<file path="config.mk">
export PLATFORM = ihp-sg13g2
export DESIGN_NAME = bound_flasher_ctrl
export DESIGN_NICKNAME = d
export VERILOG_FILES = /design/src/rtl/bf_pkg.sv /design/src/rtl/bf_therm_decode.sv /design/src/rtl/bound_flasher_ctrl.sv
export SDC_FILE = /design/constraint.sdc
export NUM_CORES = 1
export LEC_CHECK = 0
export ABC_AREA = 0
export BUFFER_PORTS_ARGS = -buffer_cell sg13g2_buf_2
export CORE_MARGIN = 35
export CORE_UTILIZATION = 57
export CTS_CLUSTER_DIAMETER = 30
export DETAILED_ROUTE_END_ITERATION = 7
export PLACE_DENSITY_LB_ADDON = 0.15
export SLEW_MARGIN = 20
export SYNTH_ARGS = -nofsm -noshare
export SYNTH_HDL_FRONTEND = slang
export SYNTH_SLANG_ARGS = --single-unit
export TNS_END_PERCENT = 50
</file>
<file path="constraint.sdc">
create_clock -name clk -period 1.6 [get_ports clk]
set_input_delay 0 -clock clk [delete_from_list [all_inputs] [get_ports clk]]
set_output_delay 0 -clock clk [all_outputs]
set_load 0.01 [all_outputs]
</file>
<file path="src/rtl/bf_pkg.sv">
// Shared types and defaults for the bound flasher controller.
// State enum and default lamp-count / kickback-index constants.
package bf_pkg;

    localparam int BF_LED_NUM = 16;
    localparam int BF_KICK_LO = 5;
    localparam int BF_KICK_HI = 10;

    typedef enum logic [2:0] {
        ST_IDLE = 3'd0,
        ST_UP16 = 3'd1,
        ST_DN5  = 3'd2,
        ST_UP11 = 3'd3,
        ST_DN0  = 3'd4,
        ST_UP6  = 3'd5,
        ST_DN0E = 3'd6,
        ST_KDN0 = 3'd7
    } bf_state_e;

endpackage

</file>
<file path="src/rtl/bf_therm_decode.sv">
// Level to thermometer decoder for the bound flasher.
// Lamp i is lit when i is below the current level.
module bf_therm_decode #(
    parameter int LED_NUM = 16,
    parameter int LW      = 5
) (
    input  logic [LW-1:0]      lvl,
    output logic [LED_NUM-1:0] therm
);

    // one comparator per lamp
    always_comb begin
        therm = '0;
        for (int i = 0; i < LED_NUM; i++) begin
            therm[i] = (i < int'(lvl));
        end
    end

endmodule

</file>
<file path="src/rtl/bound_flasher_ctrl.sv">
// Bound flasher lamp sequencer driven by a one-cycle tick strobe.
// Kickback behaviour is built only with BOUND_FLASHER_KICKBACK_EN.
module bound_flasher_ctrl
    import bf_pkg::*;
#(
    parameter int LED_NUM = BF_LED_NUM,
    parameter int KICK_LO = BF_KICK_LO,
    parameter int KICK_HI = BF_KICK_HI
) (
    input  logic               clk,
    input  logic               rst_n,
    input  logic               tick,
    input  logic               flick,
    output logic [LED_NUM-1:0] lamp,
    output logic               busy
);

    localparam int LW = $clog2(LED_NUM + 1);

    localparam logic [LW-1:0] LVL_ONE  = LW'(1);
    localparam logic [LW-1:0] LVL_ZERO = '0;
    localparam logic [LW-1:0] LVL_TOP  = LW'(LED_NUM);
    localparam logic [LW-1:0] LVL_LO   = LW'(KICK_LO);
    localparam logic [LW-1:0] LVL_LO1  = LW'(KICK_LO + 1);
    localparam logic [LW-1:0] LVL_HI1  = LW'(KICK_HI + 1);

    bf_state_e            state_q, state_d;
    logic [LW-1:0]        lvl_q, lvl_d;
    logic [LED_NUM-1:0]   lamp_q, lamp_d;
    logic                 busy_q, busy_d;
    logic [LW-1:0]        lvl_up, lvl_dn;

    assign lvl_up = lvl_q + LVL_ONE;
    assign lvl_dn = lvl_q - LVL_ONE;

    // next state and level; nothing moves without a tick
    always_comb begin
        state_d = state_q;
        lvl_d   = lvl_q;
        if (tick) begin
            unique case (state_q)
                ST_IDLE: begin
                    if (flick) state_d = ST_UP16;
                end
                ST_UP16: begin
                    lvl_d = lvl_up;
                    if (lvl_up == LVL_TOP) begin
                        state_d = ST_DN5;
                    end
`ifdef BOUND_FLASHER_KICKBACK_EN
                    else if (flick &&
                             (lvl_up == LVL_LO1 ||
                              lvl_up == LVL_HI1)) begin
                        state_d = ST_KDN0;
                    end
`endif
                end
                ST_DN5: begin
                    lvl_d = lvl_dn;
                    if (lvl_dn == LVL_LO) state_d = ST_UP11;
                end
                ST_UP11: begin
                    lvl_d = lvl_up;
                    if (lvl_up == LVL_HI1) begin
`ifdef BOUND_FLASHER_KICKBACK_EN
                        state_d = flick ? ST_DN5 : ST_DN0;
`else
                        state_d = ST_DN0;
`endif
                    end
                end
                ST_DN0: begin
                    lvl_d = lvl_dn;
                    if (lvl_dn == LVL_ZERO) state_d = ST_UP6;
                end
                ST_UP6: begin
                    lvl_d = lvl_up;
                    if (lvl_up == LVL_LO1) state_d = ST_DN0E;
                end
                ST_DN0E: begin
                    lvl_d = lvl_dn;
                    if (lvl_dn == LVL_ZERO) state_d = ST_IDLE;
                end
`ifdef BOUND_FLASHER_KICKBACK_EN
                ST_KDN0: begin
                    lvl_d = lvl_dn;
                    if (lvl_dn == LVL_ZERO) state_d = ST_UP16;
                end
`endif
                default: begin
                    state_d = ST_IDLE;
                    lvl_d   = LVL_ZERO;
                end
            endcase
        end
    end

    bf_therm_decode #(
        .LED_NUM (LED_NUM),
        .LW      (LW)
    ) u_therm (
        .lvl   (lvl_d),
        .therm (lamp_d)
    );

    assign busy_d = (state_d != ST_IDLE);

    // registered state, level and outputs with synchronous reset
    always_ff @(posedge clk) begin
        if (!rst_n) begin
            state_q <= ST_IDLE;
            lvl_q   <= '0;
            lamp_q  <= '0;
            busy_q  <= 1'b0;
        end else begin
            state_q <= state_d;
            lvl_q   <= lvl_d;
            lamp_q  <= lamp_d;
            busy_q  <= busy_d;
        end
    end

    assign lamp = lamp_q;
    assign busy = busy_q;

endmodule

</file>
-- Yosys cells after proc, flatten, opt, wreduce, memory -nomap -nowiden
Index checks and enable logic that the tools add are counted.
Widths: inputs -> output; s select.
- add/subtract/negate cells: 2
- magnitude comparators: 16
- equality and inequality tests: 10
- multiplexer cells: 11
- reductions and logical operators: 5
- operator list (cell ; count):
    $lt 4x5->1 const A ; 8
    $mux 3 ; 8
    $pmux 3 s7 ; 1
    $lt 3x5->1 const A ; 4
    $pmux 5 s3 ; 1
    $eq 5x3->1 const B ; 2
    $lt 1x5->1 const A ; 2
    $lt 2x5->1 const A ; 2
    $eq 3x3->1 const B ; 3
    $eq 3x2->1 const B ; 2
    $reduce_or 3->1 ; 2
    $add 5x1->5 const B ; 1
    $eq 5x4->1 const B ; 1
    $eq 5x5->1 const B ; 1
    $logic_not 5->1 ; 1
    $mux 5 ; 1
    $sub 5x1->5 const B ; 1
    $eq 3x1->1 const B ; 1
    $logic_not 3->1 ; 1
    $reduce_bool 3->1 ; 1
- register bits after elaboration: 25
- bits of input ports: 4
- logic and storage cells: 48

-- Depth between registers and ports, before layout
Gate-level depths: netlist (run 1).
- depth after elaboration: 6
- depth in mapped cells: 9
- gate-level depth less buffers: 6

-- Hierarchy
Synthesis (run 1) repeated with hierarchy kept, for this count alone.
- cell total of the unflattened synthesis: 176
- area, all modules: 2775.9 um^2
- modules (own cells, without submodules) (module ; times used ; cells an instance ; area each (um^2) ; sequential area each (um^2)):
    bound_flasher_ctrl ; 1 ; 148 ; 2549.1 ; 1224.7
    bf_therm_decode ; 1 ; 28 ; 226.8 ; 0.0

-- Worst setup path after synthesis (run 1)
No wires, ideal clock.
- kind: reg-to-reg
- start: register state_q[1]
- end: register lamp_q[10] (netlist: lamp[10])
- arrival time: 1111 ps
- setup slack: 360 ps
- cell stages (with the launch flop): 9
- path buffers: 2
- period minus slack after synthesis: 1240 ps
- cell sequence: dfrbpq_1 -> buf_16 -> or2_1 -> buf_4 -> and4_1 -> nand3_1 -> nand4_1 -> o21ai_1 -> a21oi_1
- cells in the longest elaborated chain, start to end: 5
- elaborated cells on any way between the ends: 12
- classes of those cells: 1 x order compare; 6 x eq/ne; 2 x mux; 3 x reduce/logical
- ends and longest elaborated chain (element ; RTL line ; source):
    from (decl) ; bound_flasher_ctrl.sv:27 ; bf_state_e state_q, state_d;
    from (signal assigned) ; bound_flasher_ctrl.sv:116 ; state_q <= state_d;
    $eq 3x3->1, or another cell as far along ; bound_flasher_ctrl.sv:41 ; unique case (state_q)
    $reduce_or 3->1 (no line) ; - ;
    $pmux 5 s3 (*) ; bound_flasher_ctrl.sv:41 ;
    $mux 5 (*) ; bound_flasher_ctrl.sv:40 ; if (tick) begin
    $lt 4x5->1 (*) ; bf_therm_decode.sv:15 ; therm[i] = (i < int'(lvl));
    to (signal assigned) ; bound_flasher_ctrl.sv:118 ; lamp_q <= lamp_d;
    to (decl) ; bound_flasher_ctrl.sv:29 ; logic [LED_NUM-1:0] lamp_q, lamp_d;
Every way passes the cells marked *; elsewhere a longest branch is shown, timed or not.
A chain may end at the register's enable or synchronous reset.

-- Final worst setup path (run 1)
- start: register lvl_q[0]
- end: register lamp_q[10] (netlist: lamp[10])
- cells in the longest elaborated chain, start to end: 4
- elaborated cells on any way between the ends: 5
- classes of those cells: 2 x add/sub; 1 x order compare; 2 x mux
- ends and longest elaborated chain (element ; RTL line ; source):
    from (decl) ; bound_flasher_ctrl.sv:28 ; logic [LW-1:0] lvl_q, lvl_d;
    from (signal assigned) ; bound_flasher_ctrl.sv:117 ; lvl_q <= lvl_d;
    $add 5x1->5 / $sub 5x1->5 (equally long branches) ; bound_flasher_ctrl.sv:33, bound_flasher_ctrl.sv:34 ;
    $pmux 5 s3 ; bound_flasher_ctrl.sv:41 ;
    $mux 5 (*) ; bound_flasher_ctrl.sv:40 ;
    $lt 4x5->1 (*) ; bf_therm_decode.sv:15 ;
Marks and branches as above.

==> metrics.yaml, run 1 <==
outcome:
  status: "complete, no violations"
cts:
  cts_sinks: 24
  cts_root_buf: "buf_2"
  numCtsBuffers: 5
  cts_buffer_depth: 2
  post-cts-setup-buffers: 0
  htreeDepth: 2
  insertion_delay_ns: 0.21
  ctsResizeCount: 0
  cts_tree: "done"
  clkSlewWorstSetupHoldPaths_ns: 0.08
  holdBufCountCts: 1
placement:
  hpwlAfterDp_um: 4047
  dp_slack_ns: 0.1935
  place_congestion: 0.5001
  portBuffers: 20
logic_synthesis:
  yosysTopAreaCellShare_pct: 46.16
  yosysSeqAreaShare_pct: 46.16
  synth_cell_types: 28
  yosysTopAreaCell: "dfrbpq_1"
  ys_ff_latch: 24
  syn_inst: 168
  ys_warn_count: 1
  synth_ff_type: "dfrbpq_1"
  synthTopCellsByCount: "dfrbpq_1, a21oi_1, o21ai_1"
  synth_area_leaders: "dfrbpq_1, a21oi_1, o21ai_1, nand3_1, nor2_1"
  avgSynthCellArea_um2: 15.16
  yosysMostFrequentCell: "dfrbpq_1"
  synthesis.area_mm2: 0.002547
worst_setup_path:
  crit_path_frequent_cell: "nand3_1"
  crit_arrival_ns: 1.52
  crit_family: "simple AND/OR/NAND/NOR gates"
  crit_type: "flop to flop"
  crit_path_max_fanout: 7
  cp.required_ns: 1.67
  critPathMaxStageDelay_ns: 0.29
  end_kind: "flop"
  startpoint_type: "flop"
  timing.critical_path.buf_inv: 1
  ff2ff_setup_slack_ns: 0.15
  cp_slowest_cell: "nand4_1"
  crit_chain: "buf_1, nor3_2, nand3_1, nand3_1, nand4_1, o21ai_1, a21oi_1"
final_layout:
  multi_input_area_mm2: 0.001167
  layout-drive-gt1-share_pct: 12.79
  areaGrowthSynthToFinish_pct: 15.03
  fin_nets: 225
  regArea_mm2: 0.001176
  n_antenna_cell: 0
  nFillCells: 191
timing:
  min_period_over_period_pct: 90.91
  period_needed_ns: 1.455
  tns_ns: 0
  max_slew_margin_pct: 86.79
  drv_slew: 0
  tightest_slew_ns: 0.3312
  rsz0062_at_grt: "false"
  finalSetupViolations: 0
  fmaxAchievable_ghz: 0.6875
  drv_fanout: 0
  worst_slack_ns: 0.1454
  finalHoldViolCount: 0
  finClkSkew_ns: 0.01887
route:
  wl_metal3_um: 2205
  wl_per_cell_um: 22.72
  first_pass_iters: 4
  wl_metal2_um: 2470
  num_vias: 1311
  drc: 0
  final_antenna_net_count: 0
  wl_um: 4975
  drt_iter0_drc: 92
  metal4_length_um: 299
  viasPerCell: 5.986
grt:
  antenna_found_initial: 0
  grt_pass1_vias: 1251
  grt_overflow: 0
  grt_max_degree: 9
  grt_pass1_wl_um: 7603
  grt_util_all_layers_pct: 3.546
pwr:
  power.leakage_nw: 82.59
  power_mw: 1.356
  p_per_area_mw_per_mm2: 462.7
  ir_drop_uv: 2340
die:
  initial_utilization_pct: 63.13
  n_tap_cell: 0
  die-area_mm2: 0.01873
  ioPinCount: 21
  core_area_mm2: 0.004035
  fp.dieW_um: 136.9
  die_h_um: 136.9
  fp-row-count: 16
job:
  max_cap_viol_count: 0
worst_hold_path:
  hold_class: "primary input to flop"
## logic make-up (layout without fill, tap and decap cells)
group / count (synthesis) / in the layout / share of synthesized area [%]
other cells: 1 / 24 / 0.2849
flops: 24 / 24 / 46.16
buf+inv: 23 / 51 / 7.764
compound gates: 45 / 45 / 17.59
simple gates: 73 / 73 / 26.78
mux: 2 / 2 / 1.425
## final timing paths
path	depth (start not counted)	endpoint	start
setup / recovery	7	lamp[10]	lvl_q[0]
hold / removal	5	state_q[0]	flick
setup reg to reg	7	lamp[10]	lvl_q[0]
hold reg to reg	3	lvl_q[0]	state_q[2]
## sequential cells by signal (all words and copies together), names as in the netlist
name / cells
busy: 1
lamp: 15
lvl_q: 5
state_q: 3
## routing by layer
layer	part of all wire, %	GRT usage (%)	vias to the layer above
Metal2	50	8.156	563
Metal5	0	0	-
Metal3	44	6.194	60
Metal1	-	-	688
Metal4	6.0	0.02311	0
## metrics by stage
stage / std cells / hold slack [ns] / cell area, µm² / utilization [%]
global placement: 212 / 0.1959 / 2852 / 70.68
finish: 219 / 0.2346 / 2930 / 72.62
global route: 219 / 0.2819 / 2930 / 72.62
detailed placement: 212 / 0.2013 / 2852 / 70.68
floorplan: 191 / 0.08654 / 2714 / -
CTS: 218 / 0.002835 / 2914 / 72.21
## cell type report
cell class                      instances  area share (%)
Inverter                               11           2.043
Multi-Input combinational cell        120           39.81
Clock buffer                            5           1.548
Timing Repair Buffer                   35           10.53
Tie cell                               24           5.944
Sequential cell                        24           40.12
## placed cells by master (no fill, tap or decap)
cell,n
nand2_1,10
or3_1,3
and3_1,1
tiehi,24
buf_2,25
or2_1,3
nor4_1,2
nand3_1,13
a221oi_1,4
mux2_1,2
buf_1,13
nor2b_1,4
nand2b_1,4
and2_1,4
a22oi_1,2
nor3_1,4
nand2_2,1
and4_1,3
o21ai_1,16
dlygate4sd3_1,2
dfrbpq_1,24
a21oi_1,19
nand4_1,6
nor3_2,2
inv_1,11
nor2_1,13
a21o_1,4
## worst min-delay path: cells and delay by family
family          cells  cell delay (ns)
simple gates        2             0.20
compound gates      2             0.14
buf+inv             1             0.06
## where the power goes
| part | switching [mW] | internal [mW] |
|---|---|---|
| Clock | 0.117 | 0.0626 |
| Combinational | 0.150 | 0.0984 |
| Sequential | 0.0229 | 0.904 |
Note: power is estimated with default switching activity, not from simulation.
==> run 2: changes to the inputs <==
--- a/config.mk
+++ b/config.mk
@@ -8,12 +8,15 @@
 export ABC_AREA = 0
 export BUFFER_PORTS_ARGS = -buffer_cell sg13g2_buf_2
 export CORE_MARGIN = 35
-export CORE_UTILIZATION = 57
+export CORE_UTILIZATION = 58
+export CTS_BUF_LIST = sg13g2_buf_16
 export CTS_CLUSTER_DIAMETER = 30
 export DETAILED_ROUTE_END_ITERATION = 7
+export GPL_TIMING_DRIVEN = 0
 export PLACE_DENSITY_LB_ADDON = 0.15
 export SLEW_MARGIN = 20
 export SYNTH_ARGS = -nofsm -noshare
 export SYNTH_HDL_FRONTEND = slang
+export SYNTH_HIERARCHICAL = 1
 export SYNTH_SLANG_ARGS = --single-unit
 export TNS_END_PERCENT = 50
==> metrics.yaml, run 2 <==
die:
  fp.dieW_um: 139.2
  n_tap_cell: 0
  initial_utilization_pct: 62.50
  die-area_mm2: 0.01937
  core_area_mm2: 0.004442
  die_h_um: 139.2
  ioPinCount: 21
  fp-row-count: 17
route:
  wl_um: 6156
  drc: 0
  wl_per_cell_um: 24.62
  drt_iter0_drc: 262
  num_vias: 1519
  final_antenna_net_count: 0
  viasPerCell: 6.076
  first_pass_iters: 4
worst_setup_path:
  reg2reg_depth: 12
  crit_type: "flop to flop"
  end_kind: "flop"
  rr_startpoint: "lvl_q[1]"
  startpoint_type: "flop"
  cp-startpoint: "lvl_q[1]"
  crit_arrival_ns: 1.59
  r2r-end: "lamp[0]"
  endpoint: "lamp[0]"
  crit_path_max_fanout: 8
  ff2ff_setup_slack_ns: 0.03
  cp.required_ns: 1.62
logic_synthesis:
  yosysTopAreaCellShare_pct: 44.12
  yosysTopAreaCell: "dfrbpq_1"
  synthesis.area_mm2: 0.002776
  synthTopCellsByCount: "dfrbpq_1, and2_1, o21ai_1"
  synth_ff_type: "dfrbpq_1"
  synth_area_leaders: "dfrbpq_1, and2_1, o21ai_1, buf_8, nand2_1"
  avgSynthCellArea_um2: 15.77
  yosysMostFrequentCell: "dfrbpq_1"
  synth_cell_types: 37
  ys_ff_latch: 25
  yosysSeqAreaShare_pct: 44.12
  syn_inst: 176
  ys_warn_count: 4
timing:
  finalHoldViolCount: 0
  max_slew_margin_pct: 89.80
  drv_slew: 0
  finalSetupViolations: 0
  min_period_over_period_pct: 98.03
  fmaxAchievable_ghz: 0.6376
  drv_fanout: 0
  whs_ns: 0.03397
  period_needed_ns: 1.568
  tightest_slew_ns: 0.2558
  finClkSkew_ns: 0.001119
cts:
  insertion_delay_ns: 0.13
  cts_root_buf: "buf_16"
  cts_sinks: 25
  numCtsBuffers: 5
  holdBufCountCts: 0
  cts_buffer_depth: 2
  clkSlewWorstSetupHoldPaths_ns: 0.02
  cts_tree: "done"
  htreeDepth: 2
final_layout:
  multi_input_area_mm2: 0.001223
  final_common_cell: "tiehi"
  nFillCells: 174
  fin_nets: 253
  layout-drive-gt1-share_pct: 25.20
  final_cell_mix: "tiehi, dfrbpq_1, buf_2"
  largest_reg_flops: 16
  regArea_mm2: 0.001230
  areaGrowthSynthToFinish_pct: 30.65
  n_antenna_cell: 0
pwr:
  power_mw: 1.639
  power.leakage_nw: 82.70
  p_per_area_mw_per_mm2: 451.9
  ir_drop_uv: 2382
placement:
  hpwlAfterDp_um: 4375
  portBuffers: 18
  place_congestion: 0.4751
job:
  max_cap_viol_count: 0
grt:
  antenna_found_initial: 0
  grt_max_degree: 9
  grt_util_all_layers_pct: 3.990
  grt_pass1_wl_um: 8834
  grt_overflow: 0
  grt_pass1_vias: 1357
outcome:
  status: "complete, no violations"
worst_hold_path:
  hold_class: "primary input to flop"
run 2: changes by cell type in the layout (fill, tap and decap cells not counted), sizes merged, moves of 4 or more:
| cell | delta |
|---|---|
| buf | +21 |
| and2 | +19 |
| a21oi | -12 |
| nand3 | -9 |
| inv | +8 |
| o21ai | +5 |
| nand2 | +4 |
| nand4 | -4 |
run 2: metrics by stage:
step	area (µm²)	util, %	TNS, ns	instances	setup WS, ns
after floorplan	2950	-	0	200	0.2981
after global placement	3114	70.10	0	218	0.06368
after detailed placement	3186	71.73	-1.772	228	-0.1832
after CTS	3485	78.47	0	242	0.02178
after global routing	3627	81.66	-0.1551	250	-0.05126
final	3627	81.66	0	250	0.03151
run 2: worst max-delay path, cell delays in order, from the launching register on:
cell and delay, ns:
dfrbpq_1 0.19, buf_8 0.09, buf_2 0.11, nor2_2 0.10, a221oi_1 0.10, o21ai_1 0.13
a21o_1 0.14, o21ai_1 0.07, buf_2 0.11, buf_1 0.08, nor3_2 0.15, nand2_1 0.08
and2_1 0.09
run 2: how the worst min path moves through the flow:
stage          start       end  slack, ns  cells after the start
3_3_place_gp   rst_n  lvl_q[3]       0.17                      2
4_1_cts        rst_n  lvl_q[3]       0.03                      2
2_1_floorplan  rst_n  lvl_q[3]       0.16                      2
5_1_grt        rst_n  lvl_q[3]       0.02                      2
3_5_place_dp   rst_n  lvl_q[3]       0.18                      2
6_report       rst_n  lvl_q[3]       0.03                      2
run 2: logic make-up (layout without fill, tap and decap cells):
| kind of cell | Yosys count | in the layout | share of synthesized area [%] |
|---|---|---|---|
| buf+inv | 28 | 78 | 12.55 |
| compound gates | 40 | 40 | 14.83 |
| flops | 25 | 25 | 44.12 |
| simple gates | 79 | 79 | 26.41 |
| other cells | 1 | 25 | 0.2615 |
| mux | 2 | 2 | 1.307 |
| xor+xnor | 1 | 1 | 0.5229 |
run 2: report_power, final:
part	internal (mW)	switching (mW)
Combinational	0.0529	0.0674
Clock	0.461	0.185
Sequential	0.867	0.00640
Total	1.38	0.259
run 2: area by class of cell:
cell class                      instances  area share, %
Inverter                               16          2.851
Clock buffer                            5          6.253
Tie cell                               25          5.002
Clock inverter                          3         0.4502
Timing Repair Buffer                   42          10.76
Multi-Input combinational cell        122          33.72
Sequential cell                        25          33.92
Buffer                                 12          7.054
run 2: routing by layer:
layer   up-vias  track usage, %  routed length, µm
Metal1      735               -                  -
Metal2      676           10.43               3150
Metal3      106           5.700               2456
Metal4        2          0.3628                539
Metal5        -               0                  9
run 2: timing repair:
action                     in CTS  in global routing
setup buffers                   6                  8
pin swaps                       2                  7
setup endpoints to repair      15                 16
resized for setup               5                 20
==> run 3: changes to the inputs <==
--- a/config.mk
+++ b/config.mk
@@ -14,6 +14,7 @@
 export DETAILED_ROUTE_END_ITERATION = 7
 export GPL_TIMING_DRIVEN = 0
 export PLACE_DENSITY_LB_ADDON = 0.15
+export REMOVE_ABC_BUFFERS = 1
 export SLEW_MARGIN = 20
 export SYNTH_ARGS = -nofsm -noshare
 export SYNTH_HDL_FRONTEND = slang
==> metrics.yaml, run 3 (synthesis results as in run 2) <==
outcome:
  status: "complete, no violations"
placement:
  hpwlAfterDp_um: 4205
  dp_slack_ns: -0.1398
  portBuffers: 20
  place_congestion: 0.4767
  placedCellCount: 223
grt:
  antenna_found_initial: 0
  grt_use_metal2_pct: 9.660
  grt_pass1_wl_um: 8503
  metal3_usage_pct: 5.808
  grt_util_all_layers_pct: 3.793
  grt_max_degree: 9
  grt_busiest_layer: "Metal2"
  grt_pass1_vias: 1328
  gr-usage-metal4_pct: 0.1134
  grt_overflow: 0
timing:
  whs_ns: 0.2258
  drv_slew: 0
  tns_ns: 0
  fmaxAchievable_ghz: 0.6563
  finalHoldViolCount: 0
  worst_slack_ns: 0.07634
  finalSetupViolations: 0
  min_period_over_period_pct: 95.23
  tightest_slew_ns: 0.2217
  max_slew_margin_pct: 91.16
  finClkSkew_ns: 0.001335
  period_needed_ns: 1.524
  drv_fanout: 0
pwr:
  internal_power_mw: 1.362
  power.switching_mw: 0.2464
  pwr-share-seq_pct: 54.1
  clockPowerShare_pct: 39.9
  switching_share_pct: 15.32
  ir_drop_uv: 4139
  p_per_area_mw_per_mm2: 486.2
  power.leakage_nw: 86.68
  combPwrFrac_pct: 6.0
final_layout:
  stdcell_count: 238
  areaGrowthSynthToFinish_pct: 19.15
  largest_reg_flops: 16
  final_common_cell: "buf_2"
  regArea_mm2: 0.001225
  layout-drive-gt1-share_pct: 19.75
  final_cell_mix: "buf_2, dfrbpq_1, tiehi"
  fin_nets: 241
  nFillCells: 219
  multi_input_area_mm2: 0.001198
  n_antenna_cell: 0
worst_setup_path:
  end_kind: "flop"
  cp-startpoint: "state_q[0]"
  crit_arrival_ns: 1.54
  startpoint_type: "flop"
  crit_type: "flop to flop"
  crit_path_max_fanout: 8
  rr_startpoint: "state_q[0]"
  cp.required_ns: 1.61
cts:
  holdBufCountCts: 0
  cts_root_buf: "buf_16"
  clkSlewWorstSetupHoldPaths_ns: 0.02
  insertion_delay_ns: 0.13
  cts_buffer_depth: 2
  cts_tree: "done"
  cts_sinks: 25
  htreeDepth: 2
  numCtsBuffers: 5
route:
  drc: 0
  viasPerCell: 5.832
  wl_per_cell_um: 23.00
  final_antenna_net_count: 0
  first_pass_iters: 4
  drt_iter0_drc: 188
  wl_um: 5474
  num_vias: 1388
job:
  max_cap_viol_count: 0
die:
  n_tap_cell: 0
  die-area_mm2: 0.01937
  core_area_mm2: 0.004442
  initial_utilization_pct: 62.50
  ioPinCount: 21
  fp-row-count: 17
  die_h_um: 139.2
  fp.dieW_um: 139.2
worst_hold_path:
  hold_class: "primary input to flop"
  worstHoldStart: "flick"
==> run 3: changes by cell type in the layout (fill, tap and decap cells not counted), sizes merged <==
cell  before  now
buf       59   47
==> run 3: layout make-up <==
class / count / area share [%]
clock buffers: 5 / 6.857
clock inverters: 3 / 0.4937
inverters: 16 / 3.182
multi-input cells: 122 / 36.20
flip-flops and latches: 25 / 37.03
tie cells: 25 / 5.485
repair buffers: 42 / 10.75
==> run 3: final timing paths <==
path / to / slack [ns] / depth (start not counted)
worst min-delay path: state_q[0] / 0.23 / 5
worst max-delay path: lamp[14] / 0.08 / 10
worst max register to register: lamp[14] / 0.08 / 10
worst min register to register: state_q[2] / 0.35 / 2
==> run 3: power by group through the flow <==
| stage | sequential [mW] | clock (mW) | combinational, mW |
|---|---|---|---|
| after floorplan | 0.882 | 0 | 0.0470 |
| after global placement | 0.883 | 0 | 0.0725 |
| after detailed placement | 0.877 | 0 | 0.0894 |
| after CTS | 0.871 | 0.653 | 0.0925 |
| after global routing | 0.871 | 0.675 | 0.107 |
| final | 0.871 | 0.641 | 0.0963 |
==> run 3: timing repair <==
action                                 in CTS  in global routing
setup buffers                               5                  2
gates cloned                                0                  0
pin swaps                                   1                  0
gates resized for setup                     4                  5
endpoints found under the hold margin       0                  0
setup endpoints to repair                  15                 13
==> run 3: layer usage <==
layer / vias to the layer above / routed length [µm]
Metal5: - / 0
Metal1: 710 / -
Metal3: 75 / 2297
Metal4: 0 / 290
Metal2: 603 / 2886
==> run 3: critical path, stage by stage, from the launching register on <==
cell and delay (ns):
dfrbpq_1 0.20, buf_2 0.13, buf_2 0.13, nor4_1 0.23, o21ai_1 0.11, nand3_1 0.06
a22oi_1 0.12, inv_2 0.10, nand2_2 0.10, o21ai_1 0.11, and2_1 0.12
==> run 3: per-stage QoR <==
step | utilization [%] | power [mW] | cell area (µm²)
6_report | 74.47 | 1.608 | 3308
3_5_place_dp | 67.40 | 0.9659 | 2994
4_1_cts | 73.94 | 1.616 | 3284
2_1_floorplan | - | 0.9294 | 2703
5_1_grt | 74.47 | 1.653 | 3308
3_3_place_gp | 64.95 | 0.9553 | 2885
